File: config.mk
export PLATFORM = ihp-sg13g2
export DESIGN_NAME = tlrot_tl_arbiter
export DESIGN_NICKNAME = d
export VERILOG_FILES = /design/src/rtl/tlrot_tl_arbiter.sv
export SDC_FILE = /design/constraint.sdc
export NUM_CORES = 1
export LEC_CHECK = 0
export ABC_AREA = 0
export BUFFER_PORTS_ARGS = -buffer_cell sg13g2_buf_2
export CAP_MARGIN = 20
export CORE_MARGIN = 25
export CORE_UTILIZATION = 27
export DETAILED_ROUTE_END_ITERATION = 7
export PLACE_DENSITY = 0.79
export SKIP_CTS_REPAIR_TIMING = 1
export SLEW_MARGIN = 30
export SYNTH_ARGS = -nofsm -noshare
export SYNTH_HDL_FRONTEND = slang
export SYNTH_SLANG_ARGS = --single-unit
File: constraint.sdc
create_clock -name clk_i -period 1.16 [get_ports clk_i]
set_input_delay 0.058 -clock clk_i [delete_from_list [all_inputs] [get_ports clk_i]]
set_output_delay 0.058 -clock clk_i [all_outputs]
set_load 0.02 [all_outputs]
File: src/rtl/tlrot_tl_arbiter.sv
// Two-host TL-UL arbiter in front of the RoT register port: round-robin A-channel grant
// with a hold-until-accepted lock, and in-order D-channel steering via a small order FIFO.
module tlrot_tl_arbiter #(
  parameter int MaxOutstanding = 4
) (
  input  logic        clk_i,
  input  logic        rst_ni,

  input  logic        h0_a_valid,
  output logic        h0_a_ready,
  input  logic [2:0]  h0_a_bits_opcode,
  input  logic [2:0]  h0_a_bits_param,
  input  logic [1:0]  h0_a_bits_size,
  input  logic [7:0]  h0_a_bits_source,
  input  logic [31:0] h0_a_bits_address,
  input  logic [3:0]  h0_a_bits_mask,
  input  logic [31:0] h0_a_bits_data,
  output logic        h0_d_valid,
  input  logic        h0_d_ready,
  output logic [2:0]  h0_d_bits_opcode,
  output logic [2:0]  h0_d_bits_param,
  output logic [1:0]  h0_d_bits_size,
  output logic [7:0]  h0_d_bits_source,
  output logic        h0_d_bits_sink,
  output logic [31:0] h0_d_bits_data,
  output logic        h0_d_bits_denied,

  input  logic        h1_a_valid,
  output logic        h1_a_ready,
  input  logic [2:0]  h1_a_bits_opcode,
  input  logic [2:0]  h1_a_bits_param,
  input  logic [1:0]  h1_a_bits_size,
  input  logic [7:0]  h1_a_bits_source,
  input  logic [31:0] h1_a_bits_address,
  input  logic [3:0]  h1_a_bits_mask,
  input  logic [31:0] h1_a_bits_data,
  output logic        h1_d_valid,
  input  logic        h1_d_ready,
  output logic [2:0]  h1_d_bits_opcode,
  output logic [2:0]  h1_d_bits_param,
  output logic [1:0]  h1_d_bits_size,
  output logic [7:0]  h1_d_bits_source,
  output logic        h1_d_bits_sink,
  output logic [31:0] h1_d_bits_data,
  output logic        h1_d_bits_denied,

  output logic        dev_a_valid,
  input  logic        dev_a_ready,
  output logic [2:0]  dev_a_bits_opcode,
  output logic [2:0]  dev_a_bits_param,
  output logic [1:0]  dev_a_bits_size,
  output logic [7:0]  dev_a_bits_source,
  output logic [31:0] dev_a_bits_address,
  output logic [3:0]  dev_a_bits_mask,
  output logic [31:0] dev_a_bits_data,
  input  logic        dev_d_valid,
  output logic        dev_d_ready,
  input  logic [2:0]  dev_d_bits_opcode,
  input  logic [2:0]  dev_d_bits_param,
  input  logic [1:0]  dev_d_bits_size,
  input  logic [7:0]  dev_d_bits_source,
  input  logic        dev_d_bits_sink,
  input  logic [31:0] dev_d_bits_data,
  input  logic        dev_d_bits_denied,

  output logic        busy_o,
  output logic        err_o
);

  localparam int CW = $clog2(MaxOutstanding + 1);
  localparam int PW = (MaxOutstanding > 1) ? $clog2(MaxOutstanding) : 1;
  localparam logic [CW-1:0] CntMax  = CW'(MaxOutstanding);
  localparam logic [PW-1:0] PtrLast = PW'(MaxOutstanding - 1);

  logic          prio_reg, lock_reg, lock_id_reg, err_reg;
  logic          prio_next, lock_next, lock_id_next;
  logic [CW-1:0] count_reg, count_next;
  logic [PW-1:0] wptr_reg, wptr_next, rptr_reg, rptr_next;
  logic          order_mem [MaxOutstanding];

  logic [1:0] a_valid_vec, d_ready_vec, a_ready_vec, d_valid_vec;
  logic       grant, head, full, empty, a_fire, d_fire;

  assign a_valid_vec = {h1_a_valid, h0_a_valid};
  assign d_ready_vec = {h1_d_ready, h0_d_ready};
  assign full  = (count_reg == CntMax);
  assign empty = (count_reg == '0);
  assign head  = order_mem[rptr_reg];

  // With nobody requesting the grant rests on prio, so host 0 tracks dev_a_ready out of reset.
  always_comb begin
    grant = prio_reg;
    if (lock_reg)                         grant = lock_id_reg;
    else if (a_valid_vec == 2'b11)        grant = prio_reg;
    else if (a_valid_vec[1])              grant = 1'b1;
    else if (a_valid_vec[0])              grant = 1'b0;
  end

  assign dev_a_valid = a_valid_vec[grant] && !full;
  assign a_fire      = dev_a_valid && dev_a_ready;
  // Stray responses (nothing outstanding) are sunk rather than stalling the RoT.
  assign dev_d_ready = empty ? 1'b1 : d_ready_vec[head];
  assign d_fire      = dev_d_valid && dev_d_ready && !empty;

  for (genvar gi = 0; gi < 2; gi++) begin : g_host
    assign a_ready_vec[gi] = (grant == 1'(gi)) && dev_a_ready && !full;
    assign d_valid_vec[gi] = dev_d_valid && !empty && (head == 1'(gi));
  end

  assign h0_a_ready = a_ready_vec[0];
  assign h1_a_ready = a_ready_vec[1];
  assign h0_d_valid = d_valid_vec[0];
  assign h1_d_valid = d_valid_vec[1];

  assign dev_a_bits_opcode  = grant ? h1_a_bits_opcode  : h0_a_bits_opcode;
  assign dev_a_bits_param   = grant ? h1_a_bits_param   : h0_a_bits_param;
  assign dev_a_bits_size    = grant ? h1_a_bits_size    : h0_a_bits_size;
  assign dev_a_bits_source  = grant ? h1_a_bits_source  : h0_a_bits_source;
  assign dev_a_bits_address = grant ? h1_a_bits_address : h0_a_bits_address;
  assign dev_a_bits_mask    = grant ? h1_a_bits_mask    : h0_a_bits_mask;
  assign dev_a_bits_data    = grant ? h1_a_bits_data    : h0_a_bits_data;

  assign h0_d_bits_opcode = dev_d_bits_opcode;
  assign h0_d_bits_param  = dev_d_bits_param;
  assign h0_d_bits_size   = dev_d_bits_size;
  assign h0_d_bits_source = dev_d_bits_source;
  assign h0_d_bits_sink   = dev_d_bits_sink;
  assign h0_d_bits_data   = dev_d_bits_data;
  assign h0_d_bits_denied = dev_d_bits_denied;
  assign h1_d_bits_opcode = dev_d_bits_opcode;
  assign h1_d_bits_param  = dev_d_bits_param;
  assign h1_d_bits_size   = dev_d_bits_size;
  assign h1_d_bits_source = dev_d_bits_source;
  assign h1_d_bits_sink   = dev_d_bits_sink;
  assign h1_d_bits_data   = dev_d_bits_data;
  assign h1_d_bits_denied = dev_d_bits_denied;

  always_comb begin
    prio_next    = prio_reg;
    lock_next    = lock_reg;
    lock_id_next = lock_id_reg;
    count_next   = count_reg;
    wptr_next    = wptr_reg;
    rptr_next    = rptr_reg;
    if (a_fire) begin
      prio_next = ~grant;
      lock_next = 1'b0;
      wptr_next = (wptr_reg == PtrLast) ? '0 : wptr_reg + 1'b1;
    end else if (dev_a_valid) begin
      lock_next    = 1'b1;
      lock_id_next = grant;
    end
    if (d_fire) rptr_next = (rptr_reg == PtrLast) ? '0 : rptr_reg + 1'b1;
    unique case ({a_fire, d_fire})
      2'b10:   count_next = count_reg + 1'b1;
      2'b01:   count_next = count_reg - 1'b1;
      default: count_next = count_reg;
    endcase
  end

  always_ff @(posedge clk_i or negedge rst_ni) begin
    if (!rst_ni) begin
      prio_reg    <= 1'b0;
      lock_reg    <= 1'b0;
      lock_id_reg <= 1'b0;
      count_reg   <= '0;
      wptr_reg    <= '0;
      rptr_reg    <= '0;
      err_reg     <= 1'b0;
    end else begin
      prio_reg    <= prio_next;
      lock_reg    <= lock_next;
      lock_id_reg <= lock_id_next;
      count_reg   <= count_next;
      wptr_reg    <= wptr_next;
      rptr_reg    <= rptr_next;
      err_reg     <= dev_d_valid && empty;
    end
  end

  // Order entries need no reset: only slots between the pointers are ever read.
  always_ff @(posedge clk_i) begin
    if (a_fire) order_mem[wptr_reg] <= grant;
  end

  assign busy_o = (count_reg != '0);
  assign err_o  = err_reg;

endmodule

Word-level counts from Yosys, hierarchy flattened
Memory sizes are Yosys's and may differ from the RTL's.
Cells that the tools add are included.
{"block": "word_totals", "latchBits": 0, "romBits": 0, "ff_bits": 11, "mem_bits_rw": 4, "memories": 1, "inputBits": 226, "output_inout_bits": 192}
{"block": "classes", "mux": 23, "mul": 0, "n_eq_ne": 6, "bitwise_logic": 3, "n_reduce_logical": 19, "div": 0, "n_lt_le_gt_ge": 2, "shifts": 0, "add_sub_neg": 4}
{"name": "order_mem", "words": 4, "word_bits": 1, "read_ports": 1, "rd_ports_with_merged_regs": 0, "wr": 1, "line_no": "79", "source": "logic order_mem [MaxOutstanding];"}
{"operator": "two-way mux 32 bit", "n": 2}
{"operator": "two-way mux 1 bit", "n": 13}
{"operator": "logical AND 1 bit", "n": 12}
{"operator": "equality test 2 bit (second input constant)", "n": 4}
{"operator": "two-way mux 8 bit", "n": 1}
{"operator": "two-way mux 2 bit", "n": 3}
{"operator": "two-way mux 3 bit", "n": 2}
{"operator": "one-hot mux 3 bit (2 select lines)", "n": 1}
{"operator": "adder 2 x 1 -> 2 bit (second input constant)", "n": 2}
{"operator": "less-than comparator 1 x 2 -> 1 bit (second input constant)", "n": 2}
{"operator": "two-way mux 4 bit", "n": 1}
{"operator": "nonzero test 2 bit", "n": 2}
{"operator": "adder 3 x 1 -> 3 bit (second input constant)", "n": 1}
{"operator": "equality test 3 bit (second input constant)", "n": 1}
{"operator": "zero test 3 bit", "n": 1}
{"operator": "inverter 1 bit", "n": 3}
{"operator": "nonzero test 3 bit", "n": 1}
{"operator": "subtractor 3 x 1 -> 3 bit (second input constant)", "n": 1}
{"operator": "equality test 2 x 1 -> 1 bit (second input constant)", "n": 1}
{"operator": "zero test 1 bit", "n": 2}
{"operator": "AND reduction 2 bit", "n": 1}

Logic depth before layout (Yosys ltp)
{"block": "depth", "word_depth": 10, "mapped_depth": 8, "mapped_depth_nobuf": 6}

Worst setup path before layout
Ideal clock, no wire load.
{"block": "synth_path", "path_type": "register to register", "startpoint": "register rptr_reg[0]", "endpoint": "register count_reg[1]", "slack_ns": 0.062, "t_arrival_ns": 0.973, "setup_time_ns": 0.126, "stages_incl_launch_ff": 7, "synth_period_minus_slack_ns": 1.098, "cell_sequence": "dfrbpq_1 > mux4_1 > mux2_2 > nand2_2 > and2_1 > a21oi_1 > xnor2_1"}
{"block": "synth_between", "elab_chain_cells": 8, "word_cells_on_any_way": 10, "cone_classes": "eq/ne (2); mux (4); reduce/logical (3); memory (1)"}
{"element": "start, declared", "line_no": "78", "source": "logic [PW-1:0] wptr_reg, wptr_next, rptr_reg, rptr_next;"}
{"element": "start signal, assigned", "line_no": "176", "source": "rptr_reg <= rptr_next;"}
{"element": "memory (4 x 1 bit) *"}
{"element": "two-way mux 1 bit (implied by the code) * (2 in series)", "line_no": "102", "source": "assign dev_d_ready = empty ? 1'b1 : d_ready_vec[head];"}
{"element": "two-way mux 1 bit *", "line_no": "102"}
{"element": "logical AND 1 bit * (2 in series)", "line_no": "103", "source": "assign d_fire = dev_d_valid && dev_d_ready && !empty;"}
{"element": "equality test 2 x 1 -> 1 bit or equality test 2 bit (tied branches)", "line_no": "154", "source": "unique case ({a_fire, d_fire})"}
{"element": "one-hot mux 3 bit (2 select lines) or nonzero test 2 bit (tied branches)"}
{"element": "end signal, assigned", "line_no": "174", "source": "count_reg <= count_next;"}
{"element": "end, declared", "line_no": "77", "source": "logic [CW-1:0] count_reg, count_next;"}
Mark *: on every way between the ends. The rest lies on a longest branch, timed or not. The select of a mux whose other input is x is not followed.
A chain may end at the register's enable or synchronous reset.

Worst setup path after layout
{"block": "layout_path", "startpoint": "register lock_reg", "endpoint": "output dev_a_bits_data[2]"}
{"block": "layout_between", "elab_chain_cells": 2}
{"element": "start, declared", "line_no": "75", "source": "logic prio_reg, lock_reg, lock_id_reg, err_reg;"}
{"element": "start signal, assigned", "line_no": "172", "source": "lock_reg <= lock_next;"}
{"element": "two-way mux 1 bit", "line_no": "93", "source": "if (lock_reg) grant = lock_id_reg;"}
{"element": "two-way mux 32 bit", "line_no": "121", "source": "assign dev_a_bits_data = grant ? h1_a_bits_data : h0_a_bits_data;"}
{"element": "end, declared", "line_no": "55", "source": "output logic [31:0] dev_a_bits_data,"}
Every way passes these cells.

==> results.md <==
- Slew at the pin closest to its max-slew limit: about 230 ps
- CTS tree: built
- Remaining antenna violation count: 0
- Sw frac: 0.3605
- P&R area growth vs syn: 70.77%
- Initial Utilization: 0.2828
- # diodes: 0
- Min Tclk post-route: between 1000 and 1500 ps
- N_taps: 0
- TritonCTS buffer count: 5
- Yosys top cell by area: mux2_1
- Vias in the first global route: 2692
- Synth Register Bits: 15
- Peak VDD IR: 0.01276 V
- Kind of critical path: flop to output port
- 1st-iter DRT viols: ~120
- Max-fanout violation count: 0
- Leak Pwr: between 500 and 600 nW
- Comb pwr share: 0.793
- Register share of total power: 0.167
- Vias per Instance: between 5 and 6
- R2R depth: 6
- Setup Skew: approximately 3.5 ps
- Hold Fails Final Rpt: 0
- Largest cells by area after synthesis: mux2_1, dfrbpq_1, buf_1, xnor2_1, buf_2
- Die width: approximately 170 um
- Placer Congestion: around 0.7
- WL final: about 19000 um
- Io pins: 418
- Int Pwr: 4.482 mW
- Die Area: ~28000 um^2
- Cells after Synth: 269
- Routed length per placed instance: slightly above 40 um
- Largest net degree at the start of global routing: 9
- Post-route DRC: 0
- Post-route worst setup slack: -13.66 ps
- WHS Path Cells: 2
- Most common cell after layout, fill and taps aside: buf_2
- Die Y: around 170 um
- RSZ-0062 raised after global routing: true
- Port bufs: 267
- Clock latency on the worst-skew pair: between 150 and 200 ps
- Crit path arrival time: 1120 ps
- Final Cycle Share: 1.012
- Fraction of layout cells with a size suffix above 1: 0.6489
- Critical Path RT: between 1000 and 1500 ps
- Metal3 routed WL: around 9500 um
- Register area share after synthesis: 0.1957
- GRT Overall Usage: 0.08239
- # placed instances: between 400 and 500
- Mapped Area: 3756 um^2
- Placed Area: ~5600 um^2
- CP Launch Type: flop
- CP Capture Type: output port
- Sw Pwr: around 2.5 mW
- Final net count: 697
- Fmax: about 0.85 GHz
- DRT Pass-1 Iters: 4
- Post-route Metal2 wirelength: 9744 um
- Max-cap violations: 0
- Total power: ~7.0 mW
- Global-route wire length before repair: between 20000 and 25000 um
- Clock transition at path regs: around 40 ps
- Status: finished, violations left
- Post-synth top area share: 0.4300
- Vias: between 2000 and 2500
- Congestion Overflow GR: 0
- Core box area: 13280 um^2
- CTS Buffer Depth: 2
- HP Class: primary input to flop
- # rows: 30
- Max_slew headroom: 0.9070
- Metal4 routed WL: around 250 um
- Final core utilization: 0.4829
- CTS Root Cell: buf_4
- Htree depth: 2
- Synth warn: 1
- Initial antenna violation count: 0
- Crit path max fanout: 6
- Fin cells: 470
- Count of different cell masters after synthesis: 27
- Slew Viols, Final: 0
- Violated checks: setup timing
- Clock share of power: 0.040
- Mean area per synthesized cell: 13.96 um^2
- Sink Count: 15
- Setup-failing EPs final: 6
- Power Dens Cells: between 1000 and 1500 nW/um^2
- DPL Wire Length: 17400 um
- Most frequent cells in the layout: buf_2, mux2_1, buf_8, buf_1, dfrbpq_1
- Final Cell Area: approximately 6400 um^2
- Largest register FFs: 4
[power by group through the flow]
stage	Clock (mW)	Combinational, mW	Sequential (mW)
6_report	0.278	5.56	1.17
5_1_grt	0.307	5.87	1.20
4_1_cts	0.286	4.29	1.16
3_5_place_dp	0	4.28	1.17
3_3_place_gp	0	4.20	1.16
2_1_floorplan	0	2.88	1.15
[worst max-delay path: stages (launching register included)]
cell and delay [ps]:
dfrbpq_2 200, a21oi_2 60, o21ai_1 80, nand2_2 50, buf_8 90, buf_8 90
buf_8 80, mux2_1 170, buf_2 110
[per-stage QoR]
| stage | worst slack (ps) | hold slack [ps] | setup TNS [ps] |
|---|---|---|---|
| after floorplan | 61.52 | 144.5 | 0 |
| after global placement | 18.24 | 116.1 | 0 |
| after detailed placement | -11.03 | 116.1 | -30.99 |
| after CTS | -216.9 | 23.07 | -11420 |
| after global routing | -115.6 | 25.56 | -5657 |
| final | -13.66 | 29.46 | -33.24 |
[logic make-up after synthesis]
logic type             share of synthesized area
buffers and inverters                     0.2309
AO/OA/AOI/OAI                            0.02173
other                                   0.001932
AND/OR/NAND/NOR                          0.07343
flip-flops                                0.1957
XOR/XNOR                                 0.03092
multiplexers                              0.4454
[layer usage]
layer / global-route usage / up-vias / part of all wire
Metal5: 0 / - / 0.00087
Metal4: 0 / 2 / 0.013
Metal3: 0.1529 / 41 / 0.49
Metal2: 0.1786 / 1223 / 0.50
Metal1: - / 1224 / -
[cell usage after synthesis (all sizes together)]
cell    count
nor2        8
dfrbpq     15
tiehi       1
a21oi       4
nand2b      2
nor2b       3
a21o        2
and2        5
mux2       90
o21ai       1
inv         4
buf       111
nand3       2
xor2        2
xnor2       6
mux4        1
nand2       5
nand3b      1
nor3        5
a22oi       1
[layout make-up]
type	count	area, um^2
Clock inverter	1	5.443
Fill cell	741	6868
Multi-Input combinational cell	138	2168
Sequential cell	15	740.3
Inverter	4	21.77
Timing Repair Buffer	303	3377
Clock buffer	5	72.58
Tie cell	4	29.03
[final timing paths]
path | start | endpoint | slack (ps)
max in group asynchronous | rst_ni | count_reg[2]$_DFFE_PN0P_ | 800
min in group asynchronous | rst_ni | lock_reg$_DFFE_PN0P_ | 60
setup / recovery | lock_reg$_DFFE_PN0P_ | dev_a_bits_data[2] | -10
hold reg to reg | rptr_reg[1]$_DFFE_PN0P_ | rptr_reg[1]$_DFFE_PN0P_ | 290
hold / removal | dev_d_valid | err_o$_DFF_PN0_ | 30
setup reg to reg | rptr_reg[0]$_DFFE_PN0P_ | count_reg[2]$_DFFE_PN0P_ | 40
Power figures use the tool's default switching activity.
